<file path="src/rtl/mem_ram_pkg.sv">
`default_nettype none
// ============================================================================
//  Module   : mem_ram_pkg
//  Purpose  : Shared definitions for the dual-port RAM with power-up clear.
//             Holds the clear-FSM state type and the default parameter
//             values used by mem_ram_dp and mem_ram_limpeza.
//  Contents : estado_t (LIMPANDO, PRONTO), *_PADRAO default constants
//  Revision : 1.0 - initial release
// ============================================================================
package mem_ram_pkg;

    // LIMPANDO: clear sweep in progress, both ports ignored.
    // PRONTO  : normal operation.
    typedef enum logic [0:0] {
        LIMPANDO = 1'b0,
        PRONTO   = 1'b1
    } estado_t;

    localparam int LARGURA_PADRAO        = 8;
    localparam int PROFUNDIDADE_PADRAO   = 32;
    localparam int END_LARG_PADRAO       = 7;
    localparam int LIMPA_NO_RESET_PADRAO = 1;

endpackage : mem_ram_pkg
`default_nettype wire

</file>
<file path="src/rtl/mem_ram_limpeza.sv">
`default_nettype none
// ============================================================================
//  Module   : mem_ram_limpeza
//  Purpose  : Clear-sweep controller. After reset it walks addresses
//             0..PROFUNDIDADE-1 (one per cycle), requesting a zero write to
//             each, then hands the array over to the user ports.
//  Ports    : clk          - clock
//             rst_n        - asynchronous active-low reset
//             ocupado_o    - high while the sweep runs
//             limpa_we_o   - zero-write request for limpa_end_o this cycle
//             limpa_end_o  - address being cleared this cycle
//  Revision : 1.0 - initial release
// ============================================================================
module mem_ram_limpeza
    import mem_ram_pkg::*;
#(
    parameter int PROFUNDIDADE   = PROFUNDIDADE_PADRAO,
    parameter int END_LARG       = END_LARG_PADRAO,
    parameter int LIMPA_NO_RESET = LIMPA_NO_RESET_PADRAO
) (
    input  logic                clk,
    input  logic                rst_n,
    output logic                ocupado_o,
    output logic                limpa_we_o,
    output logic [END_LARG-1:0] limpa_end_o
);

    localparam estado_t             ESTADO_RESET = (LIMPA_NO_RESET != 0) ? LIMPANDO : PRONTO;
    localparam logic [END_LARG-1:0] ULTIMO       = END_LARG'(PROFUNDIDADE - 1);

    estado_t             estado_q, estado_d;
    logic [END_LARG-1:0] cont_q,   cont_d;

    // State register
    always_ff @(posedge clk or negedge rst_n) begin
        if (!rst_n) begin
            estado_q <= ESTADO_RESET;
            cont_q   <= '0;
        end else begin
            estado_q <= estado_d;
            cont_q   <= cont_d;
        end
    end

    // Next-state logic: the last word is cleared on the same cycle the FSM
    // leaves LIMPANDO, so the sweep lasts exactly PROFUNDIDADE cycles.
    always_comb begin
        estado_d = estado_q;
        cont_d   = cont_q;
        case (estado_q)
            LIMPANDO: begin
                if (cont_q == ULTIMO) begin
                    estado_d = PRONTO;
                    cont_d   = '0;
                end else begin
                    cont_d   = cont_q + 1'b1;
                end
            end
            PRONTO:  ;
            default: estado_d = ESTADO_RESET;
        endcase
    end

    // Outputs
    always_comb begin
        ocupado_o   = (estado_q == LIMPANDO);
        limpa_we_o  = (estado_q == LIMPANDO);
        limpa_end_o = cont_q;
    end

endmodule : mem_ram_limpeza
`default_nettype wire

</file>
<file path="src/rtl/mem_ram_dp.sv">
`default_nettype none
// ============================================================================
//  Module   : mem_ram_dp
//  Purpose  : Simple dual-port RAM (one write port, one registered read
//             port, single clock) with optional clear sweep after reset and
//             out-of-range address detection.
//  Ports    : clk, rst_n            - clock, async active-low reset
//             entrada/end_entrada/escrita - write data / address / enable
//             end_saida/leitura     - read address / request
//             saida                 - registered read data (1-cycle latency)
//             saida_valida          - pulse: saida updated this cycle
//             ocupado               - clear sweep running, ports ignored
//             erro_end              - pulse: out-of-range accepted access
//  Revision : 1.0 - initial release
// ============================================================================
module mem_ram_dp
    import mem_ram_pkg::*;
#(
    parameter int LARGURA        = LARGURA_PADRAO,
    parameter int PROFUNDIDADE   = PROFUNDIDADE_PADRAO,
    parameter int END_LARG       = END_LARG_PADRAO,
    parameter int LIMPA_NO_RESET = LIMPA_NO_RESET_PADRAO
) (
    input  logic                clk,
    input  logic                rst_n,
    input  logic [LARGURA-1:0]  entrada,
    input  logic [END_LARG-1:0] end_entrada,
    input  logic                escrita,
    input  logic [END_LARG-1:0] end_saida,
    input  logic                leitura,
    output logic [LARGURA-1:0]  saida,
    output logic                saida_valida,
    output logic                ocupado,
    output logic                erro_end
);

    localparam int                IDX_W  = $clog2(PROFUNDIDADE);
    // One extra bit so the bound still fits when PROFUNDIDADE == 2**END_LARG.
    localparam logic [END_LARG:0] LIMITE = (END_LARG + 1)'(PROFUNDIDADE);

    logic [LARGURA-1:0]  mem_q [PROFUNDIDADE];

    logic                limpa_we;
    logic [END_LARG-1:0] limpa_end;

    logic                wr_no_limite, rd_no_limite;
    logic                wr_aceita, wr_efetiva, rd_aceita;
    logic [IDX_W-1:0]    wr_idx, rd_idx, limpa_idx;
    logic [LARGURA-1:0]  saida_d;

    logic [LARGURA-1:0]  saida_q;
    logic                valida_q;
    logic                erro_q;

    mem_ram_limpeza #(
        .PROFUNDIDADE   (PROFUNDIDADE),
        .END_LARG       (END_LARG),
        .LIMPA_NO_RESET (LIMPA_NO_RESET)
    ) u_limpeza (
        .clk         (clk),
        .rst_n       (rst_n),
        .ocupado_o   (ocupado),
        .limpa_we_o  (limpa_we),
        .limpa_end_o (limpa_end)
    );

    always_comb begin
        wr_no_limite = ({1'b0, end_entrada} < LIMITE);
        rd_no_limite = ({1'b0, end_saida}   < LIMITE);
        // rst_n gates the write port: the array has no reset, so a clock edge
        // while reset is held must not modify it.
        wr_aceita    = rst_n & ~ocupado & escrita;
        wr_efetiva   = wr_aceita & wr_no_limite;
        rd_aceita    = ~ocupado & leitura;
        wr_idx       = end_entrada[IDX_W-1:0];
        rd_idx       = end_saida[IDX_W-1:0];
        limpa_idx    = limpa_end[IDX_W-1:0];
    end

    // Array: cleared only by the sweep, never asynchronously.
    always_ff @(posedge clk) begin
        if (limpa_we && rst_n) begin
            mem_q[limpa_idx] <= '0;
        end else if (wr_efetiva) begin
            mem_q[wr_idx] <= entrada;
        end
    end

    // Read data: out-of-range returns zero; a same-cycle write to the same
    // address is forwarded (write-first).
    always_comb begin
        saida_d = mem_q[rd_idx];
        if (!rd_no_limite) begin
            saida_d = '0;
        end else if (wr_efetiva && (end_entrada == end_saida)) begin
            saida_d = entrada;
        end
    end

    always_ff @(posedge clk or negedge rst_n) begin
        if (!rst_n) begin
            saida_q  <= '0;
            valida_q <= 1'b0;
            erro_q   <= 1'b0;
        end else begin
            if (rd_aceita) begin
                saida_q <= saida_d;
            end
            valida_q <= rd_aceita;
            erro_q   <= (wr_aceita & ~wr_no_limite) | (rd_aceita & ~rd_no_limite);
        end
    end

    assign saida        = saida_q;
    assign saida_valida = valida_q;
    assign erro_end     = erro_q;

endmodule : mem_ram_dp
`default_nettype wire

</file>
<file path="config.mk">
export PLATFORM = asap7
export DESIGN_NAME = mem_ram_dp
export DESIGN_NICKNAME = d
export VERILOG_FILES = /design/src/rtl/mem_ram_pkg.sv /design/src/rtl/mem_ram_limpeza.sv /design/src/rtl/mem_ram_dp.sv
export SDC_FILE = /design/constraint.sdc
export NUM_CORES = 1
export LEC_CHECK = 0
export BUFFER_PORTS_ARGS = -buffer_cell BUFx4_ASAP7_75t_R
export CORE_UTILIZATION = 45
export CORNER = TC
export CTS_CLUSTER_DIAMETER = 50
export DETAILED_ROUTE_END_ITERATION = 10
export REMOVE_ABC_BUFFERS = 1
export SLEW_MARGIN = 20
export SYNTH_ARGS = -nofsm -noshare
export SYNTH_HDL_FRONTEND = slang
export SYNTH_SLANG_ARGS = --single-unit
export TNS_END_PERCENT = 1
</file>
<file path="constraint.sdc">
# times in ps, capacitances in fF
create_clock -name clk -period 434 [get_ports clk]
set_input_delay 65.1 -clock clk [delete_from_list [all_inputs] [get_ports clk]]
set_output_delay 65.1 -clock clk [all_outputs]
set_load 0.5 [all_outputs]
</file>
# == After elaboration in Yosys (flattened, before gate mapping) ==
# Memories as Yosys holds them, arrays and structs flattened.
# Cells that the tools add are included.
# word_totals
ram_bits,256
elab_cells,37
memories,1
reg_bits,18
romBits,0
input_bits,26
latchBits,0
# memory_table
name,depth,word_bits,read_ports,rd_clocked_by_memory_dff,write_ports,line_no,rtl
mem_q,32,8,1,0,1,mem_ram_dp.sv:41,logic [LARGURA-1:0] mem_q [PROFUNDIDADE];
# classes
n_lt_le_gt_ge,2
n_reduce_logical,3
n_mul,0
n_eq_ne,2
muxes,13
add_sub_neg,1
bitwise_logic,10
shifts,0
n_div,0
# op_table
operator,count
$mux 8,3
$lt 7x6->1 const B,2
$mux 1,8
$reduce_or 8->1,1
$add 7x1->7 const B,1
$eq 7x5->1 const B,1
$eq 7x7->1,1
$mux 7,1
$and 1x1->1,6
$mux 5,1
$not 1->1,3
$logic_and 1x1->1,2
$or 1x1->1,1

# == Logic depth before layout (Yosys ltp) ==
# Gate-level depths: netlist (run 1).
# logic_depth
ltp_word,8
ltp_mapped,11

# == Modules after synthesis ==
# A second synthesis (run 1) with hierarchy kept.
# unflattened
cells_unflattened,1511
area_unflattened_um2,197.369
# modules_own_cells
module,cells_each,n_inst,area_per_inst_um2
mem_ram_dp,1473,1,191.552
mem_ram_limpeza,38,1,5.817

# == Least setup slack after synthesis (run 1) ==
# No wires, ideal clock.
# synth_path
path_kind,input -> register
startpoint,input end_entrada[5]
endpoint,memory mem_q[18][5] (netlist name)
t_arrival_ps,307.5
slack_ps,105.1
stages,11
required_ps,412.7
path_buffers,5
setup_time_ps,21.3
path_cell_list,OR2x2 BUFx6f NOR3x1 BUFx6f OA21x2 BUFx6f AND3x1 BUFx3 BUFx4f NAND2x1 OAI21x1
# synth_via
elab_chain_cells,7
word_cells_on_any_way,9
cone_classes,order compare (1); mux (6); bitwise (1); reduce/logical (1)
# synth_rtl
item,line_no,rtl
start: declaration,mem_ram_dp.sv:27,"input logic [END_LARG-1:0] end_entrada,"
$lt 7x6->1 *,mem_ram_dp.sv:68,"wr_no_limite = ({1'b0, end_entrada} < LIMITE);"
$and 1x1->1 *,mem_ram_dp.sv:73,wr_efetiva = wr_aceita & wr_no_limite;
$mux 1 *,mem_ram_dp.sv:84,end else if (wr_efetiva) begin
$mux 1 *,mem_ram_dp.sv:82,if (limpa_we && rst_n) begin
$mux 1 (implied by the code) *,mem_ram_dp.sv:85,mem_q[wr_idx] <= entrada;
$reduce_or 8->1 (no line),--,
"$mux 8 (no line), or another cell as far along",--,
end: declaration,mem_ram_dp.sv:41,
# Every way passes the cells marked *; elsewhere a longest branch is shown, timed or not.

# == Worst setup path after layout (run 1) ==
# layout_path
startpoint,register u_limpeza.estado_q
endpoint,memory mem_q[28][0] (netlist name)
# layout_via
elab_chain_cells,8
word_cells_on_any_way,14
cone_classes,mux (8); bitwise (4); reduce/logical (2)
# layout_rtl
item,line_no,rtl
start: declaration,mem_ram_limpeza.sv:31,"estado_t estado_q, estado_d;"
start signal: assignment,mem_ram_limpeza.sv:40,estado_q <= estado_d;
$and 1x1->1 (2 in series),mem_ram_dp.sv:72,wr_aceita = rst_n & ~ocupado & escrita;
$and 1x1->1,mem_ram_dp.sv:73,
$mux 1,mem_ram_dp.sv:84,
$mux 1,mem_ram_dp.sv:82,
$mux 1 (implied by the code),mem_ram_dp.sv:85,
$reduce_or 8->1 (no line),--,
"$mux 8 (no line), or another cell as far along",--,
# Several ways; a longest one is shown, not always the timed one.

==> results_dict.tcl, run 1 <==
set metrics [dict create \
    outcome "complete, no violations" \
    cp-start-kind "flop" \
    routed_wl_um 4400 \
    first_iter_violations 386 \
    wl_per_cell_um 2.59 \
    holdWs_ps 13.8 \
    cp_cell_sequence "BUFx3 > OR4x1 > OA21x2 > OR3x2 > NAND2x1 > OA21x2" \
    hp-class "in2async" \
    required_ps 516 \
    cts_tree "built" \
    root_buffer "BUFx4" \
    post-route-period-util 0.796 \
    drt-pass1-iter-count 4 \
    ys_types 35 \
    crit_type "reg2reg" \
    ant_nets 0 \
    avgSynthCellArea_um2 0.130 \
    nNetsFinal 1542 \
    setup_ws_ps 88.7 \
    cts_htree_levels 2 \
    pwr-share-seq 0.488 \
    drv_cap 0 \
    pwr-share-clk 0.400 \
    synthCells 1511 \
    period_minus_slack_ps 345 \
    row_count 77 \
    power_frac_comb 0.112 \
    synth_top_area_cell "DFFHQNx1" \
    crit_path_end_kind "flop" \
    crit_buf_inv 1 \
    switching_share 0.244 \
    rsz0062_at_grt "no" \
    synth_area_um2 196 \
    seq_area_frac_synth 0.415 \
    fillCellCount 2232 \
    place.gp.congestion 0.576 \
    crit_path_max_fanout 23 \
    clkSinkCount 274 \
    p_total_w 0.00159 \
    core_um2 433 \
    ioPinCount 37 \
    reg2regPathDepth 6 \
    fmax_mhz 2900 \
    synth.top_cell.area_share 0.381 \
    report.final.slew_viol_count 0 \
    routed-wl-m4_um 376 \
    synth_area_leaders "DFFHQNx1 38%, NAND2x1 11%, AO21x1 9.1%, NOR2x1 7.3%, OA211x2 3.9%" \
    cts_repair_resize_count 0 \
    route.m3.wl_um 2070 \
    initial_core_util 0.453 \
    area_growth_pct 4.29 \
    multi_input_area_um2 95.5 \
    crit_path_top_delay_cell "OR3x2" \
    rrSetupSlack_ps 89 \
    peakVddDrop_v 0.00359 \
    die_h_um 22.9 \
    power_density_nw_per_um2 7790 \
    crit_arrival_ps 427 \
    dieArea_um2 523 \
    path_clk_slew_ps 15 \
    track_usage 0.100 \
    place_ws_ps 54.9 \
    grt_pass1_wl_um 6630 \
    die_x_um 22.9 \
    critPathMaxStageDelay_ps 76 \
    regArea_um2 81.5 \
    tns_ps 0 \
    tightest_slew_ps 276 \
    vias_per_cell 7.83 \
    p_sw_w 0.000388 \
    cpLargestDelayFamily "simple AND/OR/NAND/NOR gates" \
    antenna_cells 0 \
    p_int_w 0.00121 \
    crit_cells 6 \
    numPortBuffers 36 \
    leakage_nw 168 \
    drive_gt1_frac 0.220 \
    final_cells 1695 \
    final_hold_viol_count 0 \
    setup_viol 0 \
    grt_pass1_vias 11700 \
    path_common_cell "OA21x2" \
    num_vias 13300 \
    finClkSkew_ps 5.58 \
    drc 0 \
    worstReg2RegStart "u_limpeza.estado_q$_DFF_PN0_" \
    ys_seq_elements 274 \
    ys_warn_count 1 \
    cts_buffer_depth 3 \
    grt_start_max_net_pins 103 \
    dp_cells 1632 \
    clock_latency_ps 97 \
    cts_buffers 35 \
    hpwl_um 2860 \
    slew_headroom 0.139 \
    grt_remaining_overflow 0 \
    wl_m2_um 1850 \
    critPathLaunch "u_limpeza.estado_q$_DFF_PN0_" \
]
[flip-flops by register name, summed over array words and instances, names as in the netlist]
signal and count:
erro_end 1, mem_q 256, saida 8, saida_valida 1
u_limpeza.estado_q 1, u_limpeza.limpa_end_o 7
[metal layers]
layer,vias to the layer above,global-route usage,part of all wire
M3,687,0.197,0.47
M2,7390,0.248,0.42
M4,78,0.0246,0.086
M1,5116,-,-
M7,-,0,0
M5,2,0.0199,0.023
M6,0,0,0.00023
[cell usage after synthesis (all sizes together)]
| library cell | count |
|---|---|
| INV | 98 |
| TIEHI | 1 |
| BUF | 142 |
| DFFASRHQN | 18 |
| OAI22 | 1 |
| OR2 | 6 |
| OAI21 | 38 |
| AND3 | 28 |
| AO33 | 29 |
| AO32 | 12 |
| OA21 | 36 |
| AO21 | 210 |
| AND2 | 24 |
| AOI21 | 1 |
| AND4 | 48 |
| OR4 | 23 |
| XNOR2 | 7 |
| DFFHQN | 256 |
| XOR2 | 6 |
| OR5 | 10 |
| OA211 | 65 |
| OA33 | 2 |
| OR3 | 30 |
| NAND2 | 254 |
| NOR2 | 164 |
| NOR3 | 2 |
[power by group through the flow]
stage	clock [W]	combinational (W)	sequential [W]
after detailed placement	0	0.000176	0.000798
after global routing	0.000670	0.000186	0.000780
after floorplan	0	0.000127	0.000795
after CTS	0.000644	0.000177	0.000779
after global placement	0	0.000176	0.000798
final	0.000637	0.000178	0.000778
[metrics by stage]
stage	area [µm²]	util
after floorplan	182	-
after global placement	196	0.452
after detailed placement	196	0.452
after CTS	205	0.472
after global routing	205	0.472
final	205	0.472
[final timing paths]
check | end
worst max register to register | mem_q[28][0]$_DFFE_PP_
worst min-delay path | erro_end$_DFF_PN0_
max in group asynchronous | u_limpeza.limpa_end_o[1]$_DFFE_PN0N_
worst min register to register | mem_q[22][6]$_DFFE_PP_
min in group clk | erro_end$_DFF_PN0_
worst max-delay path | mem_q[28][0]$_DFFE_PP_
[cells by family after synthesis]
group,share of synthesized area
AO/OA/AOI/OAI,0.206
XOR/XNOR,0.0106
buffers and inverters,0.0975
flip-flops,0.415
other,0.000223
AND/OR/NAND/NOR,0.271
[worst min-delay path, stage by stage]
cell   delay [ps]
BUFx2          13
BUFx4          23
BUFx3          37
[layout by cell type, fill, tap and decap left out, types with 2 or more instances in the layout]
cell type / netlist / final
OR2x2: 6 / 6
AO21x1: 205 / 205
INVx1: 97 / 97
BUFx3: 23 / 51
AND2x2: 24 / 24
INVx3: 0 / 2
OA33x2: 2 / 2
NOR2x1: 164 / 164
AO33x2: 29 / 29
OR4x1: 23 / 23
OA21x2: 36 / 36
AND4x1: 47 / 47
OAI21x1: 38 / 38
BUFx4: 0 / 41
OR3x1: 29 / 29
NAND2x1: 253 / 253
BUFx10: 0 / 3
BUFx4f: 4 / 9
AO32x1: 12 / 12
OR5x1: 10 / 10
BUFx6f: 31 / 4
OA211x2: 65 / 65
AO21x2: 5 / 5
NOR3x1: 2 / 2
DFFASRHQNx1: 18 / 18
DFFHQNx1: 256 / 256
XOR2x2: 6 / 6
AND3x1: 28 / 28
BUFx2: 75 / 12
BUFx8: 0 / 32
XNOR2x2: 7 / 7
TIEHIx1: 1 / 18
[layout make-up]
class	instances	area share
tie cells	18	0.00385
inverters	98	0.0211
clock buffers	61	0.0424
flip-flops and latches	274	0.398
clock inverters	1	0.000356
multi-input cells	996	0.467
repair buffers	93	0.0452
well taps	154	0.0220
[repair_timing]
action,in CTS,in global routing
hold endpoints to repair,18,0
setup buffers,0,0
hold buffers,1,0
Power figures use the tool's default switching activity.
==> run 2, diff against run 1 <==
ABC_AREA = 1   (was not set)
clock period = 330 ps   (was 434 ps; I/O delays follow)
==> results_dict.tcl, run 2 <==
set metrics [dict create \
    cts_tree "built" \
    num_vias 17400 \
    rsz0062_at_grt "yes" \
    synth_area_leaders "DFFHQNx1 28%, OAI21x1 19%, NAND3x1 16%, NAND2x1 9.2%, NOR2x1 6.5%" \
    crit_type "reg2reg" \
    clkSinkCount 274 \
    ant_nets 0 \
    synth_top_area_cell "DFFHQNx1" \
    drv_cap 0 \
    synth_area_um2 268 \
    tns_ps -252 \
    cts_htree_levels 1 \
    setup_viol 98 \
    slew_headroom 0.674 \
    cp-start-kind "flop" \
    synth.top_cell.area_share 0.279 \
    first_iter_violations 212 \
    largest_register "mem_q" \
    failed_checks "negative setup slack" \
    holdPathEnd "saida[6]$_DFFE_PN0P_" \
    pwr-share-seq 0.479 \
    initial_core_util 0.452 \
    pwr-share-clk 0.412 \
    row_count 90 \
    final_cell_mix "425 x OAI21x1, 285 x INVx1, 279 x NAND2x1" \
    async_flop_share 0.0657 \
    crit_path_top_delay_cell "DFFASRHQNx1" \
    ys_warn_count 1 \
    drive_gt1_frac 0.138 \
    power_frac_comb 0.110 \
    fin_area_um2 293 \
    cts_buffer_depth 3 \
    rrSetupSlack_ps -6 \
    peakVddDrop_v 0.00517 \
    largest_reg_flops 256 \
    nNetsFinal 2174 \
    tightest_slew_ps 104 \
    crit_path_max_fanout 7 \
    synth_simple_gate_area_frac 0.337 \
    holdWs_ps 4.63 \
    hp-class "in2reg" \
    leakage_nw 264 \
    path_clk_slew_ps 16 \
    root_buffer "BUFx8" \
    power_density_nw_per_um2 6900 \
    synth_common_cells "425 x OAI21x1, 289 x INVx1, 283 x NAND2x1" \
    switching_share 0.259 \
    drc 0 \
    ys_types 32 \
    setup_ws_ps -6.25 \
    synth_xor_area_frac 0.00779 \
    clock_latency_ps 88 \
    track_usage 0.104 \
    ys.flop_type "DFFHQNx1" \
    place.gp.congestion 0.574 \
    worstReg2RegStart "u_limpeza.estado_q$_DFF_PN0_" \
    reg2regPathDepth 12 \
    hold_path_startpoint "entrada[6]" \
    grt_remaining_overflow 0 \
    hpwl_um 4060 \
    synth.most_common_cell "OAI21x1" \
    fmax_mhz 2970 \
    grt_pass1_wl_um 9160 \
    holdPathStages 4 \
    vias_per_cell 7.45 \
    worstReg2RegEnd "mem_q[21][0]$_DFFE_PP_" \
    final_hold_viol_count 0 \
    numPortBuffers 36 \
    avgSynthCellArea_um2 0.128 \
    die_x_um 26.4 \
    wl_per_cell_um 2.57 \
    critPathLaunch "u_limpeza.estado_q$_DFF_PN0_" \
    routed_wl_um 6020 \
    crit_path_end_kind "flop" \
    cts_buffers 18 \
    report.final.slew_viol_count 0 \
    period_minus_slack_ps 336 \
    seq_area_frac_synth 0.304 \
    crit_arrival_ps 406 \
    final_common_cell "OAI21x1" \
    drt-pass1-iter-count 4 \
    cp_cell_sequence "INVx3 > NAND3x2 > NOR2x2 > INVx3 > NAND2x1 > NAND2x2 > INVx1 > AND3x1 > BUFx6f > BUFx6f > NAND3x1 > NAND2x1" \
    place_area_um2 282 \
    die_h_um 26.4 \
    finClkSkew_ps 9.61 \
    post-route-period-util 1.02 \
    grt_start_max_net_pins 34 \
    fillCellCount 2966 \
    synth-compound-area-share 0.236 \
    p_sw_w 0.000523 \
    dieArea_um2 697 \
    synthAdderAreaFrac 0 \
    p_int_w 0.00150 \
    area_growth_pct 9.28 \
    required_ps 400 \
    grt_pass1_vias 15900 \
    outcome "finished, violations left" \
    synthCells 2096 \
    antenna_cells 0 \
    ys_seq_elements 274 \
    critPathMaxStageDelay_ps 69 \
    synth_comb_area_leader "simple AND/OR/NAND/NOR gates" \
    ioPinCount 37 \
    core_um2 592 \
]
[run 2: worst max-delay path by stage]
stage          slack [ps]  cells past startpoint                endpoint
2_1_floorplan        -390                     11   mem_q[3][0]$_DFFE_PP_
3_3_place_gp          -18                     13  mem_q[20][2]$_DFFE_PP_
3_5_place_dp          -17                     13  mem_q[21][7]$_DFFE_PP_
4_1_cts                -5                     12  mem_q[21][7]$_DFFE_PP_
5_1_grt               -18                     11  mem_q[21][7]$_DFFE_PP_
6_report               -6                     12  mem_q[21][0]$_DFFE_PP_
[run 2: cells by family (layout without fill, tap and decap cells)]
logic type,count (synthesis),in the layout
buffers and inverters,494,540
AOI/OAI and AO/OA,519,519
and+or+nand+nor,795,795
other,1,18
DFF,274,274
xor gates and xnor gates,13,13
[run 2: through the flow]
stage | cells | util | power, W | setup WS [ps]
2_1_floorplan | 1916 | - | 0.00111 | -390
3_3_place_gp | 2297 | 0.476 | 0.00122 | -17.8
3_5_place_dp | 2297 | 0.476 | 0.00122 | -17.4
4_1_cts | 2333 | 0.490 | 0.00203 | -5.45
5_1_grt | 2339 | 0.494 | 0.00206 | -18.2
6_report | 2339 | 0.494 | 0.00202 | -6.25
[run 2: final cells by class]
type | count | area (µm²) | share of cell area
flip-flops and latches | 274 | 81.5 | 0.278
tie cells | 18 | 0.787 | 0.00269
clock inverters | 5 | 0.408 | 0.00140
clock buffers | 26 | 7.07 | 0.0242
repair buffers | 212 | 28.2 | 0.0964
well taps | 180 | 5.25 | 0.0179
inverters | 297 | 13.4 | 0.0456
multi-input cells | 1327 | 156 | 0.533
[run 2: critical path, delay by kind of cell (launching register included)]
family | cells | cell delay (ps)
buffers and inverters | 5 | 105
flip-flops | 1 | 69
AND/OR/NAND/NOR | 7 | 133
[run 2: power groups by stage]
| stage | sequential (W) | combinational [W] | clock (W) |
|---|---|---|---|
| floorplan | 0.000998 | 0.000113 | 0 |
| global placement | 0.000999 | 0.000218 | 0 |
| detailed placement | 0.000999 | 0.000218 | 0 |
| CTS | 0.000968 | 0.000220 | 0.000840 |
| global route | 0.000964 | 0.000232 | 0.000869 |
| finish | 0.000967 | 0.000222 | 0.000831 |
[run 2: per-layer routing]
layer  wire length [µm]  share of wire  up-vias  global-route usage
M4                  501          0.083       49              0.0197
M3                 2970           0.49      703               0.213
M5                   66          0.011        0              0.0111
M6                    0              0        0                   0
M7                    0              0        -                   0
M1                    -              -     6758                   -
M2                 2480           0.41     9904               0.258
[run 2: timing repair]
item,4_1_cts,5_1_grt
gates resized for setup,14,43
setup endpoints to repair,157,256
gates cloned,2,4
endpoints found under the hold margin,28,0
hold buffers,3,0
setup buffers,0,2
pin swaps,5,22
